**src/rtl/mem_port_arbiter.sv**
```systemverilog
// Round-robin arbiter that shares one word-wide memory port between instruction
// fetch and load/store, screening bad addresses and returning valid/ready responses.
module mem_port_arbiter #(
    parameter logic [31:0] MEM_BASE = 32'h0100_0000,
    parameter int unsigned MEM_SIZE = 4096
) (
    input  logic        clock,
    input  logic        reset,
    input  logic        if_req_valid,
    output logic        if_req_ready,
    input  logic [31:0] if_req_addr,
    output logic        if_rsp_valid,
    input  logic        if_rsp_ready,
    output logic [31:0] if_rsp_data,
    output logic        if_rsp_err,
    input  logic        ls_req_valid,
    output logic        ls_req_ready,
    input  logic [31:0] ls_req_addr,
    input  logic        ls_req_write,
    input  logic [31:0] ls_req_wdata,
    output logic        ls_rsp_valid,
    input  logic        ls_rsp_ready,
    output logic [31:0] ls_rsp_data,
    output logic        ls_rsp_err,
    output logic [31:0] mem_address,
    output logic [31:0] mem_data_in,
    output logic        mem_read_write,
    input  logic [31:0] mem_data_out,
    output logic        busy
);

    typedef enum logic [1:0] {
        ST_IDLE   = 2'd0,
        ST_ACCESS = 2'd1,
        ST_RESP   = 2'd2
    } state_t;

    localparam logic OWNER_IF = 1'b0;
    localparam logic OWNER_LS = 1'b1;

    // Widened to 33 bits so the upper bound cannot wrap near the top of the address space.
    function automatic logic addr_err(input logic [31:0] addr);
        logic [32:0] a;
        logic [32:0] lo;
        logic [32:0] hi;
        a  = {1'b0, addr};
        lo = {1'b0, MEM_BASE};
        hi = lo + 33'(MEM_SIZE) - 33'd4;
        return (addr[1:0] != 2'b00) || (a < lo) || (a > hi);
    endfunction

    state_t      state_r;
    state_t      next_state_s;
    logic        grant_if_s;
    logic        grant_ls_s;
    logic        last_grant_r;
    logic        owner_r;
    logic [31:0] addr_r;
    logic [31:0] wdata_r;
    logic        wr_r;
    logic        acc_err_r;
    logic [31:0] if_data_r;
    logic [31:0] ls_data_r;
    logic        if_err_r;
    logic        ls_err_r;
    logic [31:0] rd_data_s;

    // Next-state and grant logic; grants exist only in IDLE.
    always_comb begin
        next_state_s = state_r;
        grant_if_s   = 1'b0;
        grant_ls_s   = 1'b0;
        case (state_r)
            ST_IDLE: begin
                if (ls_req_valid && (!if_req_valid || (last_grant_r == OWNER_IF))) begin
                    grant_ls_s   = 1'b1;
                    next_state_s = ST_ACCESS;
                end else if (if_req_valid) begin
                    grant_if_s   = 1'b1;
                    next_state_s = ST_ACCESS;
                end else begin
                    next_state_s = ST_IDLE;
                end
            end
            ST_ACCESS: next_state_s = ST_RESP;
            ST_RESP: begin
                if ((owner_r == OWNER_LS) ? ls_rsp_ready : if_rsp_ready) begin
                    next_state_s = ST_IDLE;
                end else begin
                    next_state_s = ST_RESP;
                end
            end
            default: next_state_s = ST_IDLE;
        endcase
    end

    // State register.
    always_ff @(posedge clock) begin
        if (reset) begin
            state_r <= ST_IDLE;
        end else begin
            state_r <= next_state_s;
        end
    end

    assign rd_data_s = (!wr_r && !acc_err_r) ? mem_data_out : 32'd0;

    // Request latch at accept and response capture at the end of ACCESS.
    always_ff @(posedge clock) begin
        if (reset) begin
            last_grant_r <= OWNER_IF;
            owner_r      <= OWNER_IF;
            addr_r       <= 32'd0;
            wdata_r      <= 32'd0;
            wr_r         <= 1'b0;
            acc_err_r    <= 1'b0;
            if_data_r    <= 32'd0;
            ls_data_r    <= 32'd0;
            if_err_r     <= 1'b0;
            ls_err_r     <= 1'b0;
        end else begin
            if (grant_ls_s) begin
                addr_r       <= ls_req_addr;
                wdata_r      <= ls_req_wdata;
                wr_r         <= ls_req_write;
                acc_err_r    <= addr_err(ls_req_addr);
                owner_r      <= OWNER_LS;
                last_grant_r <= OWNER_LS;
            end else if (grant_if_s) begin
                addr_r       <= if_req_addr;
                wdata_r      <= 32'd0;
                wr_r         <= 1'b0;
                acc_err_r    <= addr_err(if_req_addr);
                owner_r      <= OWNER_IF;
                last_grant_r <= OWNER_IF;
            end
            if (state_r == ST_ACCESS) begin
                if (owner_r == OWNER_LS) begin
                    ls_data_r <= rd_data_s;
                    ls_err_r  <= acc_err_r;
                end else begin
                    if_data_r <= rd_data_s;
                    if_err_r  <= acc_err_r;
                end
            end
        end
    end

    assign if_req_ready   = grant_if_s;
    assign ls_req_ready   = grant_ls_s;
    assign if_rsp_valid   = (state_r == ST_RESP) && (owner_r == OWNER_IF);
    assign ls_rsp_valid   = (state_r == ST_RESP) && (owner_r == OWNER_LS);
    assign if_rsp_data    = if_data_r;
    assign ls_rsp_data    = ls_data_r;
    assign if_rsp_err     = if_err_r;
    assign ls_rsp_err     = ls_err_r;
    assign mem_address    = addr_r;
    assign mem_data_in    = wdata_r;
    // Reset gates the strobe so a store caught mid-ACCESS never commits.
    assign mem_read_write = (state_r == ST_ACCESS) && wr_r && !acc_err_r && !reset;
    assign busy           = (state_r != ST_IDLE);

endmodule

```
**config.mk**
```make
export PLATFORM = ihp-sg13g2
export DESIGN_NAME = mem_port_arbiter
export DESIGN_NICKNAME = d
export VERILOG_FILES = /design/src/rtl/mem_port_arbiter.sv
export SDC_FILE = /design/constraint.sdc
export NUM_CORES = 1
export LEC_CHECK = 0
export ABC_AREA = 1
export ABC_CLOCK_PERIOD_IN_PS = 3020
export BUFFER_PORTS_ARGS = -buffer_cell sg13g2_buf_4
export CAP_MARGIN = 20
export CELL_PAD_IN_SITES_DETAIL_PLACEMENT = 1
export CELL_PAD_IN_SITES_GLOBAL_PLACEMENT = 1
export CORE_MARGIN = 25
export CORE_UTILIZATION = 41
export DETAILED_ROUTE_END_ITERATION = 6
export GPL_TIMING_DRIVEN = 0
export HOLD_SLACK_MARGIN = 0.02
export PLACE_DENSITY_LB_ADDON = 0.1
export SYNTH_ARGS = -nofsm -noshare
export SYNTH_HDL_FRONTEND = slang
export SYNTH_SLANG_ARGS = --single-unit
```
**constraint.sdc**
```tcl
create_clock -name clock -period 3.02 [get_ports clock]
set_clock_uncertainty 0.15 [all_clocks]
set_input_delay 0.151 -clock clock [delete_from_list [all_inputs] [get_ports clock]]
set_output_delay 0.151 -clock clock [all_outputs]
set_load 0.01 [all_outputs]
```
Yosys cells after proc, flatten, opt, wreduce, memory -nomap -nowiden

Index checks and enable logic that the tools add are counted.

Magnitude comparators: 4
Eq/ne operators: 2
Mux-type cells: 20
Bitwise logic cells: 1
Reductions and logical operators: 23

Operators by type and width:

| kind                                                             | number |
|---|---|
| two-way mux 32 bit                                               | 5 |
| greater-than comparator 32 x 25 -> 1 bit (second input constant) | 2 |
| less-than comparator 32 x 25 -> 1 bit (second input constant)    | 2 |
| two-way mux 1 bit                                                | 13 |
| nonzero test 2 bit                                               | 4 |
| logical AND 1 bit                                                | 7 |
| case mux 2 bit (3 select lines)                                  | 1 |
| logical OR 1 bit                                                 | 5 |
| logical NOT 1 bit                                                | 4 |
| AND reduction 2 bit                                              | 2 |
| == test 2 x 1 -> 1 bit (second input constant)                   | 1 |
| == test 2 bit (second input constant)                            | 1 |
| logical NOT 2 bit                                                | 1 |
| two-way mux 2 bit                                                | 1 |
| NOT 1 bit                                                        | 1 |

Bits in registers: 135
Input port bits: 135

Depth between registers and ports, before layout

Gate-level depths: netlist of the first run.

Word-level depth: 7
Depth in mapped cells: 10
Gate-level depth less buffers: 8

Least setup slack after synthesis of the first run

Ideal clock, no wire load.

Kind: reg-to-reg
Start point: reg state_r[1]
End point: reg wdata_r[10], in the netlist mem_data_in[10]
Library setup time: 124 ps
Arrival: 794 ps
Setup slack: 1,952 ps
Cell stages (with the launch flop): 10
Path buffers: 3
Period minus slack after synthesis: 1,068 ps
Cell sequence: dfrbpq_1 -> nor2_2 -> inv_2 -> nor2_2 -> nor2b_1 -> buf_4 -> buf_8 -> buf_8 -> a22oi_1 -> nor2_1

Word-level cells in the longest chain between the ends: 3
Elaborated cells on any way between the ends: 5
Those cells by class: mux: 3; reduce/logical: 2

RTL lines:

| what                                                            | line | source |
|---|---|---|
| start, declared                                                 | 52   | `state_t state_r;` |
| start signal, assigned                                          | 102  | `state_r <= next_state_s;` |
| logical NOT 2 bit *                                             | 73   | `case (state_r)` |
| two-way mux 1 bit                                               | 73   |  |
| two-way mux 32 bit / nonzero test 2 bit (equally long branches) | --   |  |
| end signal, assigned                                            | 124  | `wdata_r <= ls_req_wdata;` |
| end, declared                                                   | 59   | `logic [31:0] wdata_r;` |

Every way passes the cells marked *; elsewhere a longest branch is shown, timed or not.
A chain may end at the register's enable or synchronous reset.

Worst setup path in the final report of the first run

Start point: reg state_r[1]
End point: reg acc_err_r

Word-level cells in the longest chain between the ends: 3
Elaborated cells on any way between the ends: 5
Those cells by class: mux: 3; reduce/logical: 2

RTL lines:

| what                                                           | line | source |
|---|---|---|
| logical NOT 2 bit *                                            | 73   |  |
| two-way mux 1 bit                                              | 73   |  |
| two-way mux 1 bit / nonzero test 2 bit (equally long branches) | --   |  |
| end signal, assigned                                           | 126  | `acc_err_r <= addr_err(ls_req_addr);` |
| end signal, assigned                                           | 133  | `acc_err_r <= addr_err(if_req_addr);` |
| end, declared                                                  | 61   | `logic acc_err_r;` |

Marks and branches as above.

==> results.toml, run 1 <==
[synth]
yosysTopAreaCell = "dfrbpq_1"
syn_area_per_cell_um2 = 17.7
netlist_area_mm2 = 0.0109
yosysUniqueCellTypes = 21
ys_seq_area_share_pct = 60.5
ys_top_cells_by_count = "135 x dfrbpq_1, 100 x a21oi_1, 80 x nor2_1, 70 x nand2_1, 62 x a22oi_1"
synthTopCellsByArea = "dfrbpq_1 60%, a21oi_1 8.3%, a22oi_1 6.1%"
synth-seq-cells = 135
synth_most_common_cell = "dfrbpq_1"
yosys.area.top_type_share_pct = 60.5
synth_cells = 618
ys_warn_count = 1
ys.flop_type = "dfrbpq_1"

[place]
io_buffers = 269
place_congestion = 0.589
dpl.hpwl_um = 29900

[detailed_routing]
wl_um = 51600
wire_per_inst_um = 40.9
first_pass_iters = 4
ant_nets = 0
vias = 7743
drt_iter0_markers = 780
vias_per_cell = 6.14
drc = 0

[cts]
cts_sinks = 135
clk_pin_slew_ns = 0.03
cts_tree = "done"
post_cts_resized = 0
clock_latency_ns = 0.37
cts_max_path_buffers = 3
tritoncts.num_buffers = 49
htreeDepth = 5
cts_root_buffer = "buf_8"

[worst_setup_path]
worstPathMaxFanout = 8
critPathSlowestCell = "dlygate4sd3_1"
cp.required_ns = 3.12
critical_path_buf_inv_count = 6
arrival_ns = 2.64
critPathKind = "register to register"
cp-end-kind = "register"
crit_path_max_incr_delay_ns = 0.41
path_cells = "nor2_2 -> inv_2 -> nor2_2 -> buf_8 -> buf_1 -> nor3_1 -> dlygate4sd3_1 -> nand2_1 -> dlygate4sd3_1 -> nor2b_1 -> dlygate4sd3_1"
path_common_cell = "dlygate4sd3_1"
cp-start-kind = "register"
cpLargestDelayFamily = "buffers and inverters"

[power_and_ir_drop]
finalPower_mw = 5.99
max-vdd-ir-drop_mv = 4.45
power.density_mw_per_mm2 = 300
leakage_nw = 417

[timing]
hold_viol_final = 0
fin_crit_sh_pct = 84.2
max_freq_mhz = 393
rsz0062_at_grt = "no"
setup_violations = 0
drv_fanout = 1
tns_ns = 0
drv_slew = 0
relSlewSlack_pct = 88.5
timing.final.crit_period_ns = 2.54
worstMarginPinSlew_ns = 0.289

[final_layout]
antenna_cells = 0
syn_to_final_growth_pct = 82.2
multi_input_area_mm2 = 0.00355
num-fill-cells = 1524
nets = 1391
drive_gt1_share_pct = 28.8
seqCellArea_mm2 = 0.00661

[worst_hold_path]
holdCritPathClass = "input port to register"

[floorplan]
row_count = 42
n_tap_cell = 0
core_area_mm2 = 0.0258
die-height_um = 213
die_w_um = 213
ioPinCount = 271
die_area_mm2 = 0.0455
initial_core_util_pct = 42.4

[outcome]
outcome = "complete, but fails checks"
violations = "fanout limit"

[grt]
grt_antenna_before_repair = 0
grt_pass1_wl_um = 73400
grt_use_total_pct = 15.0
grt_max_degree = 17
grt_pass1_vias = 8169
overflow = 0

[job]
max_cap_viol_count = 0
## routing by layer
metal | routed length (um) | global-route usage, % | vias up
Metal5 | 144 | 0.0846 | -
Metal4 | 3820 | 2.16 | 7
Metal1 | - | - | 3393
Metal3 | 20000 | 20.3 | 399
Metal2 | 27700 | 39.8 | 3944
## power breakdown
part	internal [mW]	total, mW	switching (mW)
Sequential	2.62	2.69	0.0720
Clock	1.58	2.32	0.738
Combinational	0.498	0.980	0.482
## placed cells by master (no fill, tap or decap)
cell type      Yosys  routed
nand2_2            2       2
nand3_1            2       2
a21oi_1          100     100
buf_8             12      45
a221oi_1           1       1
nor3_1            16      16
o21ai_1           54      54
a21oi_2            1       1
inv_2              1       1
inv_1             23      30
dfrbpq_1         135     135
tiehi              1     135
nor2_2             5       5
buf_16             0      16
buf_4              4     273
inv_4              2       2
nor2_1            80      80
nor2b_1           13      13
nand2_1           70      70
buf_2             18      18
a22oi_1           62      62
buf_1             16      63
dlygate4sd3_1      0     137
## layout make-up
| type | count | area share (%) |
|---|---|---|
| tie cells | 135 | 4.91 |
| plain buffers | 50 | 3.11 |
| clock buffers | 49 | 7.54 |
| multi-input cells | 406 | 17.8 |
| inverters | 26 | 0.773 |
| flip-flops and latches | 135 | 33.2 |
| clock inverters | 7 | 0.191 |
| repair buffers | 453 | 32.5 |
## tightest hold or removal path, stage by stage
cell     delay (ns)
buf_4          0.06
inv_1          0.03
a21oi_1        0.05
nand2_1        0.11
o21ai_1        0.08
nor3_1         0.09
## flip-flops by register name (all words and copies together), names as in the netlist
name,count
mem_data_in,32
state_r,2
mem_address,32
owner_r,1
acc_err_r,1
ls_rsp_err,1
if_rsp_err,1
ls_rsp_data,32
if_rsp_data,32
wr_r,1
## metrics by stage
step	std cells	setup slack, ns	hold slack, ns	util [%]	instance area [um2]
2_1_floorplan	752	1.95	0.119	-	11900
3_3_place_gp	1021	1.81	0.129	61.2	15800
3_5_place_dp	1068	1.36	0.132	62.6	16200
4_1_cts	1261	0.682	0.0826	77.2	19900
5_1_grt	1261	0.378	0.157	77.2	19900
6_report	1261	0.476	0.132	77.2	19900
## final timing paths
| kind | startpoint | end | slack (ns) | depth (start not counted) |
|---|---|---|---|---|
| hold reg to reg | if_rsp_data[15]$_SDFFE_PP0P_ | if_rsp_data[15]$_SDFFE_PP0P_ | 0.16 | 2 |
| hold / removal | ls_req_valid | mem_address[13]$_SDFFE_PP0P_ | 0.13 | 6 |
| setup reg to reg | state_r[1]$_SDFF_PP0_ | acc_err_r$_SDFFE_PP0P_ | 0.48 | 11 |
| setup / recovery | state_r[1]$_SDFF_PP0_ | acc_err_r$_SDFFE_PP0P_ | 0.48 | 11 |
## logic make-up (layout without fill, tap and decap cells)
group	after synthesis	in the layout	synth area share, %
AOI/OAI and AO/OA	218	218	19.2
buffers and inverters	76	585	7.08
DFF	135	135	60.5
other	1	135	0.0663
and+or+nand+nor	188	188	13.2
## repair_timing
item | in CTS | in global routing
setup endpoints to repair | 0 | 0
hold buffers | 137 | 0
endpoints found under the hold margin | 132 | 0
setup buffers | 0 | 0
No activity file was read; power rests on OpenSTA's default activity.
==> inputs of run 2 (changes only) <==
- ABC_AREA: 1 -> 0
- ABC_CLOCK_PERIOD_IN_PS: 3020 -> 2500
- CORE_UTILIZATION: 41 -> 38
- clock period: 3.02 -> 2.5 ns (I/O delays scaled with it)
==> run 2 against run 1 <==
- via count down 6.3%
- first-iteration DRC count down 40%
- critical endpoint is now mem_address[5]$_SDFFE_PP0P_
- the run still ends with fanout limit unresolved
- critical path depth down 2
- power up 16%
==> results.toml, run 2 <==
[place]
dpl.hpwl_um = 29800
place_congestion = 0.580
pre_cts_slack_ns = 0.930
io_buffers = 269
placed_area_mm2 = 0.0165
dp.cells = 1115

[grt]
overflow = 0
grt_max_degree = 17
grt_use_total_pct = 12.5
grt_pass1_wl_um = 67200
grt_antenna_before_repair = 0
grt_pass1_vias = 7891

[synth]
yosys.area.top_type_share_pct = 58.5
syn_area_per_cell_um2 = 17.0
ys_top_cells_by_count = "139 x o21ai_1, 135 x dfrbpq_1, 130 x nand2_1, 68 x and2_1, 36 x inv_1"
netlist_area_mm2 = 0.0113
ys_seq_area_share_pct = 58.5
synth_most_common_cell = "o21ai_1"
ys.flop_type = "dfrbpq_1"
synthTopCellsByArea = "dfrbpq_1 59%, o21ai_1 11%, nand2_1 8.3%"
synth-seq-cells = 135
yosysUniqueCellTypes = 29
synth_cells = 665
yosysTopAreaCell = "dfrbpq_1"
ys_warn_count = 1

[final_layout]
drive_gt1_share_pct = 27.2
fin_area_mm2 = 0.0205
num-fill-cells = 1817
antenna_cells = 0
instances_no_fill = 1318
syn_to_final_growth_pct = 81.0
nets = 1448
final_cell_mix = "277 x buf_4, 147 x dlygate4sd3_1, 139 x o21ai_1, 135 x dfrbpq_1, 135 x tiehi"
layout_commonest_cell = "buf_4"

[cts]
clk_pin_slew_ns = 0.03
cts_max_path_buffers = 3
tritoncts.num_buffers = 49
cts_root_buffer = "buf_8"
cts_sinks = 135
clock_latency_ns = 0.37
post-cts-setup-buffers = 0
cts_tree = "done"
htreeDepth = 5

[floorplan]
initial_core_util_pct = 38.7
die-height_um = 222
die_area_mm2 = 0.0495
ioPinCount = 271
row_count = 45
core_area_mm2 = 0.0292
die_w_um = 222
n_tap_cell = 0

[worst_hold_path]
min_from = "ls_req_valid"
hold_end = "acc_err_r$_SDFFE_PP0P_"
holdCritPathClass = "input port to register"
min_path_cells = 5

[timing]
setup_violations = 0
tns_ns = 0
worstMarginPinSlew_ns = 0.265
drv_fanout = 1
rsz0062_at_grt = "no"
relSlewSlack_pct = 89.4
hold_viol_final = 0
drv_slew = 0
fin_crit_sh_pct = 85.2
max_freq_mhz = 469
timing.final.crit_period_ns = 2.13
setup_slack_ns = 0.370

[detailed_routing]
vias = 7257
drt-metal2-wl_um = 25900
route.metal4.wl_um = 1310
wl_um = 46600
drc = 0
wire_per_inst_um = 35.3
wl_metal3_um = 19300
first_pass_iters = 5
vias_per_cell = 5.51
drt_iter0_markers = 466
ant_nets = 0

[worst_setup_path]
worstPathMaxFanout = 8
cp-start-kind = "register"
critPathSlowestCell = "dlygate4sd3_1"
path_cells = "nor2_2 -> buf_4 -> buf_1 -> nand2_2 -> buf_2 -> buf_1 -> a22oi_1 -> o21ai_1 -> dlygate4sd3_1"
cp-end-kind = "register"
r2r_start = "state_r[1]$_SDFF_PP0_"
arrival_ns = 2.23
critical_path_buf_inv_count = 5
reg2regPathDepth = 9
cpLargestDelayFamily = "buffers and inverters"
cp.required_ns = 2.60
critPathKind = "register to register"
reg2reg_to = "mem_address[5]$_SDFFE_PP0P_"
path_common_cell = "buf_1"
crit_path_max_incr_delay_ns = 0.40
r2r_setup_slack_ns = 0.37

[power_and_ir_drop]
leakage_nw = 610
max-vdd-ir-drop_mv = 5.61
finalPower_mw = 6.92
power.density_mw_per_mm2 = 338

[outcome]
violations = "fanout limit"
outcome = "complete, but fails checks"

[job]
max_cap_viol_count = 0
[run 2: worst max-delay path by stage]
stage,cells past startpoint,from,to,slack (ns)
CTS,9,state_r[1]$_SDFF_PP0_,mem_address[26]$_SDFFE_PP0P_,0.52
floorplan,7,state_r[1]$_SDFF_PP0_,if_rsp_data[10]$_SDFFE_PP0P_,1.42
global placement,6,owner_r$_SDFFE_PP0P_,mem_data_in[7]$_SDFFE_PP0P_,1.27
detailed placement,9,state_r[1]$_SDFF_PP0_,ls_rsp_data[18]$_SDFFE_PP0P_,0.93
global route,9,state_r[1]$_SDFF_PP0_,mem_address[27]$_SDFFE_PP0P_,0.31
finish,9,state_r[1]$_SDFF_PP0_,mem_address[5]$_SDFFE_PP0P_,0.37
[run 2: kinds of logic after synthesis]
kind of cell / after synthesis / synth area share (%)
simple gates: 241 / 17.8
compound gates: 196 / 16.3
buf+inv: 90 / 6.93
mux: 2 / 0.321
other cells: 1 / 0.0642
flops: 135 / 58.5
[run 2: tightest hold or removal path: cells and delay by family]
| kind | cells | cell delay (ns) |
|---|---|---|
| buffers and inverters | 2 | 0.18 |
| and+or+nand+nor | 2 | 0.18 |
| AOI/OAI and AO/OA | 1 | 0.09 |
[run 2: area by class of cell]
class	count	area (um2)	share of cell area, %
sequential	135	6610	32.3
clock buffer	49	1500	7.35
tie	135	980	4.79
multi-input combinational	439	3900	19.1
clock inverter	7	38.1	0.186
timing repair buffer	463	6650	32.5
inverter	36	196	0.958
buffer	54	588	2.87
[run 2: metal layers]
metal | up-vias | track usage (%) | share of wire, %
Metal1 | 3515 | - | -
Metal2 | 3566 | 32.7 | 56
Metal3 | 174 | 18.6 | 41
Metal4 | 2 | 0.323 | 2.8
Metal5 | - | 0 | 0.099
[run 2: where the power goes]
part	switching (mW)	internal (mW)
clock	0.862	1.90
combinational	0.469	0.522
sequential	0.0632	3.10
total	1.39	5.53
[run 2: per-stage QoR]
| stage | util (%) | hold slack [ns] |
|---|---|---|
| floorplan | - | 0.0706 |
| global placement | 55.4 | 0.125 |
| detailed placement | 56.5 | 0.129 |
| CTS | 70.0 | 0.0321 |
| global route | 70.0 | 0.0902 |
| finish | 70.0 | 0.0901 |
[run 2: repair_timing]
item                                   CTS  global route
gates resized for setup                  0             0
endpoints found under the hold margin  133             0
hold buffers                           147             0
